**src/rtl/frame_buffer_ctrl.sv**
```systemverilog
// rtl/frame_buffer_ctrl.sv - camera frame capture into a single-port BRAM and thresholded readout scan
module frame_buffer_ctrl #(
    parameter int DATA_W = 16,
    parameter int DEPTH  = 784,
    parameter int ADDR_W = 10,
    parameter int RD_LAT = 1,
    parameter int CNT_W  = 10
) (
    input  logic              clk,
    input  logic              reset_n,
    input  logic              take_photo,
    input  logic              read_start,
    input  logic              frame_start,
    input  logic              pix_valid,
    input  logic [DATA_W-1:0] pix_data,
    input  logic [DATA_W-1:0] threshold,
    output logic              mem_en,
    output logic              mem_we,
    output logic [ADDR_W-1:0] mem_addr,
    output logic [DATA_W-1:0] mem_wdata,
    input  logic [DATA_W-1:0] mem_rdata,
    output logic              busy,
    output logic              frame_done,
    output logic              short_frame,
    output logic              rd_valid,
    output logic [DATA_W-1:0] rd_data,
    output logic [ADDR_W-1:0] rd_addr,
    output logic              read_done,
    output logic [CNT_W-1:0]  count
);
    localparam logic [ADDR_W-1:0] LAST = ADDR_W'(DEPTH - 1);

    typedef enum logic [2:0] {IDLE, ARM, CAPTURE, READ, DRAIN} state_t;
    state_t state, state_nxt;

    logic [ADDR_W-1:0] waddr, raddr, wr_addr;
    logic [DATA_W-1:0] thr_q;
    logic [RD_LAT-1:0] vpipe;
    logic [ADDR_W-1:0] apipe [RD_LAT];

    // A frame_start mid-capture restarts the frame; a coincident pixel lands at address 0.
    assign wr_addr   = frame_start ? '0 : waddr;
    assign busy      = (state != IDLE);
    assign rd_valid  = vpipe[RD_LAT-1];
    assign rd_addr   = rd_valid ? apipe[RD_LAT-1] : '0;
    assign rd_data   = rd_valid ? mem_rdata : '0;

    always_ff @(posedge clk) begin
        if (!reset_n) begin
            state <= IDLE;
        end else begin
            state <= state_nxt;
        end
    end

    always_comb begin
        state_nxt = state;
        mem_en    = 1'b0;
        mem_we    = 1'b0;
        mem_addr  = '0;
        mem_wdata = '0;
        read_done = 1'b0;
        case (state)
            IDLE: begin
                if (take_photo) begin
                    state_nxt = ARM;
                end else if (read_start) begin
                    state_nxt = READ;
                end
            end
            ARM: begin
                if (frame_start) state_nxt = CAPTURE;
            end
            CAPTURE: begin
                if (pix_valid) begin
                    mem_en    = 1'b1;
                    mem_we    = 1'b1;
                    mem_addr  = wr_addr;
                    mem_wdata = pix_data;
                    if (wr_addr == LAST) state_nxt = IDLE;
                end
            end
            READ: begin
                mem_en   = 1'b1;
                mem_addr = raddr;
                if (raddr == LAST) state_nxt = DRAIN;
            end
            DRAIN: begin
                if (vpipe == '0) begin
                    read_done = 1'b1;
                    state_nxt = IDLE;
                end
            end
            default: state_nxt = IDLE;
        endcase
    end

    always_ff @(posedge clk) begin
        if (!reset_n) begin
            waddr       <= '0;
            raddr       <= '0;
            thr_q       <= '0;
            frame_done  <= 1'b0;
            short_frame <= 1'b0;
            count       <= '0;
            vpipe       <= '0;
            for (int i = 0; i < RD_LAT; i++) apipe[i] <= '0;
        end else begin
            // Issue tags travel alongside the BRAM read latency.
            vpipe[0] <= (state == READ);
            apipe[0] <= raddr;
            for (int i = 1; i < RD_LAT; i++) begin
                vpipe[i] <= vpipe[i-1];
                apipe[i] <= apipe[i-1];
            end
            if (rd_valid && (mem_rdata > thr_q)) count <= count + 1'b1;
            case (state)
                IDLE: begin
                    if (take_photo) begin
                        frame_done  <= 1'b0;
                        short_frame <= 1'b0;
                    end else if (read_start) begin
                        thr_q <= threshold;
                        count <= '0;
                        raddr <= '0;
                    end
                end
                ARM: begin
                    if (frame_start) waddr <= '0;
                end
                CAPTURE: begin
                    if (frame_start) short_frame <= 1'b1;
                    if (pix_valid) begin
                        waddr <= wr_addr + 1'b1;
                        if (wr_addr == LAST) frame_done <= 1'b1;
                    end else if (frame_start) begin
                        waddr <= '0;
                    end
                end
                READ: raddr <= raddr + 1'b1;
                default: ;
            endcase
        end
    end
endmodule
```
**config.mk**
```make
export PLATFORM = ihp-sg13g2
export DESIGN_NAME = frame_buffer_ctrl
export DESIGN_NICKNAME = d
export VERILOG_FILES = /design/src/rtl/frame_buffer_ctrl.sv
export SDC_FILE = /design/constraint.sdc
export NUM_CORES = 1
export LEC_CHECK = 0
export ABC_AREA = 1
export BUFFER_PORTS_ARGS = -buffer_cell sg13g2_buf_2
export CAP_MARGIN = 20
export CORE_ASPECT_RATIO = 1.5
export CORE_UTILIZATION = 40
export DETAILED_ROUTE_END_ITERATION = 8
export PLACE_DENSITY = 0.67
export SETUP_SLACK_MARGIN = 0.1
export SYNTH_ARGS = -nofsm -noshare
export SYNTH_HDL_FRONTEND = slang
export SYNTH_SLANG_ARGS = --single-unit
```
**constraint.sdc**
```tcl
create_clock -name clk -period 1.65 [get_ports clk]
set_input_delay 0.0825 -clock clk [delete_from_list [all_inputs] [get_ports clk]]
set_output_delay 0.0825 -clock clk [all_outputs]
set_load 0.05 [all_outputs]
```
== Yosys cells after proc, flatten, opt, wreduce, memory -nomap -nowiden ==
Memory sizes are Yosys's and may differ from the RTL's.
Cells that the tools add are included.
Storage, ports and cells
  input port bits: 54
  memory bits (writable): 10
  logic and storage cells: 81
  flip-flop bits (word level): 52
  output and inout bits: 69
  memories: 1
Operators by class
  bitwise gates (word level): 1
  reductions and logical operators: 12
  magnitude comparators: 1
  equality and inequality tests: 16
  mux-type cells: 39
  add/subtract/negate cells: 3
Memory list
  apipe: depth 1, bits a word 10, read ports 1, clocked after Yosys merged registers in 0, wr ports 1, line 39  | logic [ADDR_W-1:0] apipe [RD_LAT];
Operators with widths (number)
  10-bit 2-to-1 mux: 11
  10-bit one-hot mux with 2 select lines: 3
  16-bit 2-to-1 mux: 3
  10-bit by 1-bit adder with 10-bit output, second input constant: 3
  3-bit 2-to-1 mux: 7
  10-bit equality test, second input constant: 2
  2-bit != test, second input constant: 9
  16-bit greater-than comparator: 1
  3-bit one-hot mux with 5 select lines: 1
  1-bit 2-to-1 mux: 11
  10-bit OR reduction: 1
  3-bit AND reduction: 3
  3-bit by 2-bit equality test with 1-bit output, second input constant: 2
  1-bit one-hot mux with 2 select lines: 3
  6-bit AND reduction: 1
  2-bit nonzero test: 3
  4-bit AND reduction: 1
  3-bit by 1-bit equality test with 1-bit output, second input constant: 1
  3-bit equality test, second input constant: 1
  3-bit logical NOT: 1
  3-bit != test, second input constant: 1
  3-bit nonzero test: 1
  1-bit logical AND: 1
  1-bit NOT: 1

== Logic depth before layout (Yosys ltp) ==
Gate-level depths: netlist of the first run.
  word-level depth: 6
  mapped depth: 17
  depth with buffers taken out: 17

== Worst setup path before layout of the first run ==
OpenSTA, ideal clock, no wires.
  path type: register to register
  start: register vpipe, in the netlist rd_valid
  end: register count[9]
  cell stages (with the launch flop): 11
  arrival: 1.422 ns
  required time: 1.530 ns
  setup slack: 0.109 ns
  setup time: 0.120 ns
  path buffers: 1
  cell sequence: dfrbpq_1 buf_1 inv_1 nor2_2 nand4_1 nor3_2 nand3_1 nor3_2 nand2_2 nand2b_2 nor2b_2
Between the ends
  longest elaborated chain between the ends: 5
Ends and longest elaborated chain
  start, declared: line 38  | logic [RD_LAT-1:0] vpipe;
  start signal, assigned by index: line 113  | vpipe[i] <= vpipe[i-1];
  1-bit logical AND *: line 116  | if (rd_valid && (mem_rdata > thr_q)) count <= count + 1'b1;
  10-bit 2-to-1 mux *: line 116
  10-bit 2-to-1 mux: line 122  | end else if (read_start) begin
  10-bit 2-to-1 mux: line 119  | if (take_photo) begin
  10-bit 2-to-1 mux *: line 117  | case (state)
  end signal, assigned: line 116
  end, declared: line 29  | output logic [CNT_W-1:0] count
Every way passes the cells marked *; elsewhere a longest branch is shown, timed or not.
A chain may end at the register's enable or synchronous reset.

== Worst setup path in the final report of the first run ==
  start: register thr_q[15]
  end: register count[7]
Between the ends
  longest elaborated chain between the ends: 6
Ends and longest elaborated chain
  start, declared: line 37  | logic [DATA_W-1:0] thr_q;
  start signal, assigned: line 123  | thr_q <= threshold;
  16-bit greater-than comparator *: line 116
  1-bit logical AND *: line 116
  10-bit 2-to-1 mux *: line 116
  10-bit 2-to-1 mux: line 122
  10-bit 2-to-1 mux: line 119
  10-bit 2-to-1 mux *: line 117
Marked as above.

==> metrics.cfg, run 1 <==
[floorplan]
core_area_mm2=0.0163
top_level_ports=123
placement_rows=41
floorplan.tapcells=0
floorplan.die.width_um=140
die_area_mm2=0.0271
fp.dieH_um=193
initial_core_util=0.409

[run_status]
violations_in_the_final_reports=fanout limit
outcome=finished with violations

[job]
cap_viol_max_count=0

[placed_design]
place_ws_ns=-0.0108
place_congestion=0.617
total_of_buffers_placed_on_input_and_output_ports=122
detailed_place.area_mm2=0.00828
dpl.hpwl_mm=12.6

[final_layout]
drive_gt1_frac=0.273
sequential_cell_area_in_the_final_layout_mm2=0.00305
multiInputGateArea_mm2=0.00298
area_growth_pct=42.9
filler_cell_count=974
nNetsFinal=820
final_util=0.585
design_area_mm2=0.00953
antennaDiodeCount=0

[setup_path]
cp_num_buf_inv=5
critical_path_arrival_ns=1.77
cp.required_ns=1.82
critical_path.top_delay_family=simple AND/OR/NAND/NOR gates
cell_with_the_largest_stage_delay_on_the_worst_path=dfrbpq_2
cp_cell_sequence=inv_4, nand2_2, o21ai_1, nor2_2, inv_2, nor2_2, nand2_2, inv_2, nand2_2, nand2_2, nand4_1, nor3_2, nand3_1, nor3_2, buf_1, buf_1, nor3_1
cp_slowest_stage_delay_ns=0.19
worst-setup-path-type=reg -> reg
crit_path_start_kind=flop
crit_path_end_kind=flop
critical_path.most_common_cell=nand2_2
worstPathMaxFanout=4

[global_routing]
global_route.overflow_total=0
grt_start_max_net_pins=17
first_global_vias=3752
grt_util_all_layers=0.0805
first_pass_grt_wire_length_mm=24.3
initial_antenna_violation_count=0

[worst_hold_path]
hp-class=in -> reg

[route]
drt_pass1_iterations=4
detail_route.wl_per_cell_um=20.7
post-route-drc-count=0
dr.first_iter.drc_count=199
route.vias.total=3880
vias_per_cell=5.07
postRouteAntennaNets=0
detail_route.wirelength_mm=15.9

[logic_synthesis]
netlist-cell-type-count=31
yosys_register_bits=62
synth.most_common_cell=nand2_1
synth_top_flop_cell=dfrbpq_1
synthTopCellsByCount=103 x nand2_1, 100 x inv_1, 62 x dfrbpq_1
mappedNetlistArea_mm2=0.00667
average_instance_area_after_synthesis_um2=12.7
synth_cells=523
yosysTopAreaCell=dfrbpq_1
sequential_cell_area_fraction_in_the_yosys_report=0.456
synth-warning-count=1
synthDominantCellAreaShare=0.456
ys_top_cells_by_area=dfrbpq_1 46%, nand2_1 11%, inv_1 8.2%, a21oi_1 5.9%, nor2_1 5.7%

[power_and_ir_drop]
power.total_mw=5.46
power.density_cell_area_mw_per_mm2=572
max-vdd-ir-drop_v=0.00701
leakage_nw=466

[timing]
timing.final.hold_violations=0
final.period_utilization=0.970
fin_worst_skew_ns=0.00567
grt_setup_unrepaired=yes
timing_max_transition_violations_final=0
timing.max_slew.rel_slack=0.860
final_critical_period_ns=1.60
minimum_setup_slack_in_the_final_design_ns=0.0497
drv_fanout=1
worstMarginPinSlew_ns=0.352
finalSetupViolCount=0
fmax_mhz=625

[cts]
cts.clk_slew.worst_paths_ns=0.03
clk_root_buffer_cell=buf_8
tritoncts=done
worst_skew_pair.late_latency_ns=0.29
htree_num_levels=4
clk_path_buf_depth=2
cts-buffers-inserted=17
clkSinkCount=62

## metal layers
metal	up-vias	share of wire	wire length, um	track usage
Metal1	2095	-	-	-
Metal4	3	0.032	501	0
Metal3	90	0.39	6180	0.112
Metal2	1692	0.58	9160	0.224
Metal5	-	0.0011	18	0
## cells in the final DEF (no fill, tap or decap), drive strengths merged, types with 11 or more instances in the layout
master,Yosys,routed
a21oi,44,44
buf,17,186
dfrbpq,62,62
dlygate4sd3,0,11
inv,111,113
nand2,108,108
nor2,56,56
nor2b,23,23
nor3,19,19
o21ai,40,40
tiehi,1,62
## worst paths after layout
path | from | endpoint | slack (ns) | cells past startpoint
setup / recovery | thr_q[15] | count[7] | 0.05 | 17
hold / removal | threshold[13] | thr_q[13] | 0.02 | 3
hold reg to reg | raddr[2] | apipe[0][2] | 0.28 | 2
setup reg to reg | thr_q[15] | count[7] | 0.05 | 17
## flip-flops by register name, summed over array words and instances (netlist names)
name         cells
apipe           10
count           10
frame_done       1
raddr           10
rd_valid         1
short_frame      1
state            3
thr_q           16
waddr           10
## power by group
group / internal [mW] / switching [mW] / total (mW)
Clock: 1.45 / 0.541 / 1.99
Sequential: 2.27 / 0.0829 / 2.35
Combinational: 0.361 / 0.751 / 1.11
## cell families after synthesis
group           synth area share
flops                      0.456
buf+inv                    0.114
compound gates             0.131
other cells              0.00109
xor+xnor                 0.00871
simple gates               0.290
## final cells by class
cell class / count / area share
Clock inverter: 2 / 0.00114
Inverter: 111 / 0.0682
Multi-Input combinational cell: 332 / 0.313
Timing Repair Buffer: 180 / 0.172
Clock buffer: 17 / 0.0786
Sequential cell: 62 / 0.320
Tie cell: 62 / 0.0472
## stage by stage
step,cells,setup TNS [ns],hold slack (ns)
finish,766,0,0.0151
global route,766,-0.412,0.0000587
CTS,757,0,0.000502
detailed placement,715,-0.0108,0.269
global placement,715,0,0.263
floorplan,584,0,0.182
## timing repair
action / CTS / global route
setup endpoints to repair: 17 / 58
gates resized for setup: 12 / 34
setup buffers: 13 / 8
hold endpoints to repair: 10 / 1
hold buffers: 10 / 1
pin swaps: 11 / 20
## tightest hold or removal path: stages
cell and delay, ns:
buf_2 0.06, o21ai_1 0.09, a21oi_1 0.04
Note: power is estimated with default switching activity, not from simulation.
==> inputs of run 2 (changes only) <==
Settings changed: MAX_ROUTING_LAYER set to Metal4, SLEW_MARGIN set to 0.
==> run 2 against run 1 <==
The flow still finishes with violations (fanout limit). First-iteration DRC count is 11% lower. Non-clock buffer count increased by 1. Register-to-register slack hardly changed. Sequential power hardly changed. Largest cell class unchanged. Core utilization increased by 0.078 points. Routed wire length is 0.35% higher. Cell area increased by 0.13%. Combinational power is essentially flat. Sequential share of layout area about the same. Fmax down 0.29%. Sequential cell count stayed put. Worst setup slack worse by 0.0046 ns.
==> metrics.cfg, run 2 (synthesis gave the netlist of run 1 again) <==
[run_status]
outcome=finished with violations
violations_in_the_final_reports=fanout limit

[power_and_ir_drop]
max-vdd-ir-drop_v=0.00709  ; +1.1%
power.switching_fraction=0.253  ; +0.000470
leakage_nw=466  ; about the same
p_clk_frac=0.366  ; about the same
power.density_cell_area_mw_per_mm2=572  ; about the same
p_switching_mw=1.38  ; +0.27%
share_seq_of_total_power=0.431  ; about the same
power.share.combinational=0.203  ; about the same
p_int_mw=4.08  ; about the same

[route]
dr.first_iter.drc_count=178  ; -11%
post-route-drc-count=0  ; unchanged
vias_per_cell=5.08  ; +0.23%
detail_route.wirelength_mm=15.9  ; +0.35%
drt_pass1_iterations=4  ; unchanged
detail_route.wl_per_cell_um=20.7  ; +0.22%
route.vias.total=3894  ; +0.36%
postRouteAntennaNets=0  ; unchanged

[worst_hold_path]
endpoint_with_the_worst_hold_slack=thr_q[13]
worstHoldStart=threshold[13]
hp-class=in -> reg
hold_depth=3  ; unchanged

[final_layout]
mostFrequentLayoutCell=buf_2
design_area_mm2=0.00954  ; +0.13%
finish.cell_count_without_fillers=767  ; +0.13%
area_growth_pct=43.1
drive_gt1_frac=0.274  ; +0.000948
nNetsFinal=821  ; +0.12%
filler_cell_count=972  ; -0.21%
reg_with_most_ffs=thr_q
antennaDiodeCount=0  ; unchanged
layout.cells.most_common_list=125 x buf_2, 95 x inv_1, 93 x nand2_1, 62 x tiehi, 55 x dfrbpq_1
largest_register_ff_count=16  ; unchanged

[timing]
fin_setup_tns_ns=0  ; unchanged
grt_setup_unrepaired=yes
fin_worst_skew_ns=0.00474  ; -0.000934 ns
timing.final.hold_violations=0  ; unchanged
worstMarginPinSlew_ns=0.350  ; -0.00194 ns
fmax_mhz=623  ; -0.29%
final_critical_period_ns=1.60  ; +0.00462 ns
final.period_utilization=0.973  ; +0.00280
timing.max_slew.rel_slack=0.861  ; about the same
timing_max_transition_violations_final=0  ; unchanged
drv_fanout=1  ; unchanged
finalSetupViolCount=0  ; unchanged

[setup_path]
r2r_start=thr_q[13]
worst-r2r-cell-count=16  ; -1
crit_path_start_kind=flop
cp.required_ns=1.82  ; about the same
critical_path_arrival_ns=1.77  ; about the same
timing.reg2reg.setup_slack_ns=0.05  ; about the same
crit-reg2reg-capture=count[7]
crit_path_end_kind=flop
worstPathMaxFanout=4  ; unchanged
worst-setup-path-type=reg -> reg

[global_routing]
first_pass_grt_wire_length_mm=24.4  ; +0.39%
initial_antenna_violation_count=0  ; unchanged
grt_util_all_layers=0.112  ; +0.0314
grt_start_max_net_pins=17  ; unchanged
first_global_vias=3773  ; +0.56%
global_route.overflow_total=0  ; unchanged

[floorplan]
top_level_ports=123  ; unchanged
floorplan.tapcells=0  ; unchanged
die_area_mm2=0.0271  ; unchanged
initial_core_util=0.409  ; unchanged
fp.dieH_um=193  ; unchanged
floorplan.die.width_um=140  ; unchanged
core_area_mm2=0.0163  ; unchanged
placement_rows=41  ; unchanged

[placed_design]
detailed_place.area_mm2=0.00828  ; unchanged
placed_cells=715  ; unchanged
total_of_buffers_placed_on_input_and_output_ports=122  ; unchanged
place_congestion=0.779  ; +26%
dpl.hpwl_mm=12.6  ; unchanged

[cts]
worst_skew_pair.late_latency_ns=0.29  ; about the same
cts.clk_slew.worst_paths_ns=0.03  ; about the same
htree_num_levels=4  ; unchanged
tritoncts=done
clk_root_buffer_cell=buf_8
clk_path_buf_depth=2  ; unchanged
cts-buffers-inserted=17  ; unchanged
clkSinkCount=62  ; unchanged

[job]
cap_viol_max_count=0  ; unchanged

## run 2: worst max-delay path, cell delays in order, from the launching register on
cell      delay, ns
dfrbpq_1       0.17
inv_2          0.04
nor2_1         0.05
a21oi_1        0.10
nand2_1        0.10
nor2_2         0.08
nand2_2        0.06
inv_2          0.03
nand2_2        0.05
nand2_2        0.04
nand4_1        0.16
nor3_2         0.12
nand3_1        0.13
nor3_2         0.15
buf_1          0.10
buf_1          0.07
nor3_1         0.04
## run 2: power groups by stage
stage	sequential, mW	clock (mW)	combinational, mW
4_1_cts	2.34	2.03	1.08
3_5_place_dp	2.36	0	1.03
6_report	2.35	2.00	1.11
2_1_floorplan	2.37	0	0.703
3_3_place_gp	2.35	0	1.02
5_1_grt	2.36	2.09	1.22
## run 2: how the worst max path moves through the flow
| stage | start | end | depth (start not counted) |
|---|---|---|---|
| final | thr_q[13] | count[7] | 16 |
| after detailed placement | thr_q[3] | count[9] | 15 |
| after global placement | thr_q[3] | count[9] | 15 |
| after global routing | thr_q[4] | count[7] | 16 |
| after floorplan | rd_valid | count[9] | 10 |
| after CTS | thr_q[12] | count[9] | 15 |
## run 2: metal layers
metal | wire length [um] | share of wire | GRT usage | up-vias
Metal1 | - | - | - | 2100
Metal2 | 9280 | 0.58 | 0.226 | 1698
Metal3 | 6220 | 0.39 | 0.110 | 96
Metal4 | 412 | 0.026 | 0 | 0
Metal5 | 0 | 0 | - | -
## run 2: repair_timing
item / in CTS / in global routing
hold endpoints to repair: 10 / 2
hold buffers: 10 / 2
endpoints found under the setup margin: 17 / 58
pin swaps: 11 / 12
setup buffers: 13 / 8
gates resized for setup: 12 / 35
## run 2: area by class of cell
| cell class | instances | area [um^2] | share of cell area |
|---|---|---|---|
| multi-input cells | 332 | 2970 | 0.312 |
| tie cells | 62 | 450 | 0.0472 |
| repair buffers | 181 | 1660 | 0.174 |
| flip-flops and latches | 62 | 3050 | 0.320 |
| clock inverters | 2 | 10.9 | 0.00114 |
| clock buffers | 17 | 749 | 0.0785 |
| inverters | 111 | 651 | 0.0683 |
## run 2: through the flow
| stage | utilization | power (mW) | setup WS [ns] | hold WS, ns |
|---|---|---|---|---|
| global route | 0.586 | 5.68 | -0.104 | 0.0154 |
| CTS | 0.573 | 5.45 | 0.0360 | 0.000502 |
| detailed placement | 0.508 | 3.39 | -0.0108 | 0.269 |
| floorplan | - | 3.07 | 0.109 | 0.182 |
| global placement | 0.508 | 3.37 | 0.0294 | 0.263 |
| finish | 0.586 | 5.46 | 0.0451 | 0.0144 |
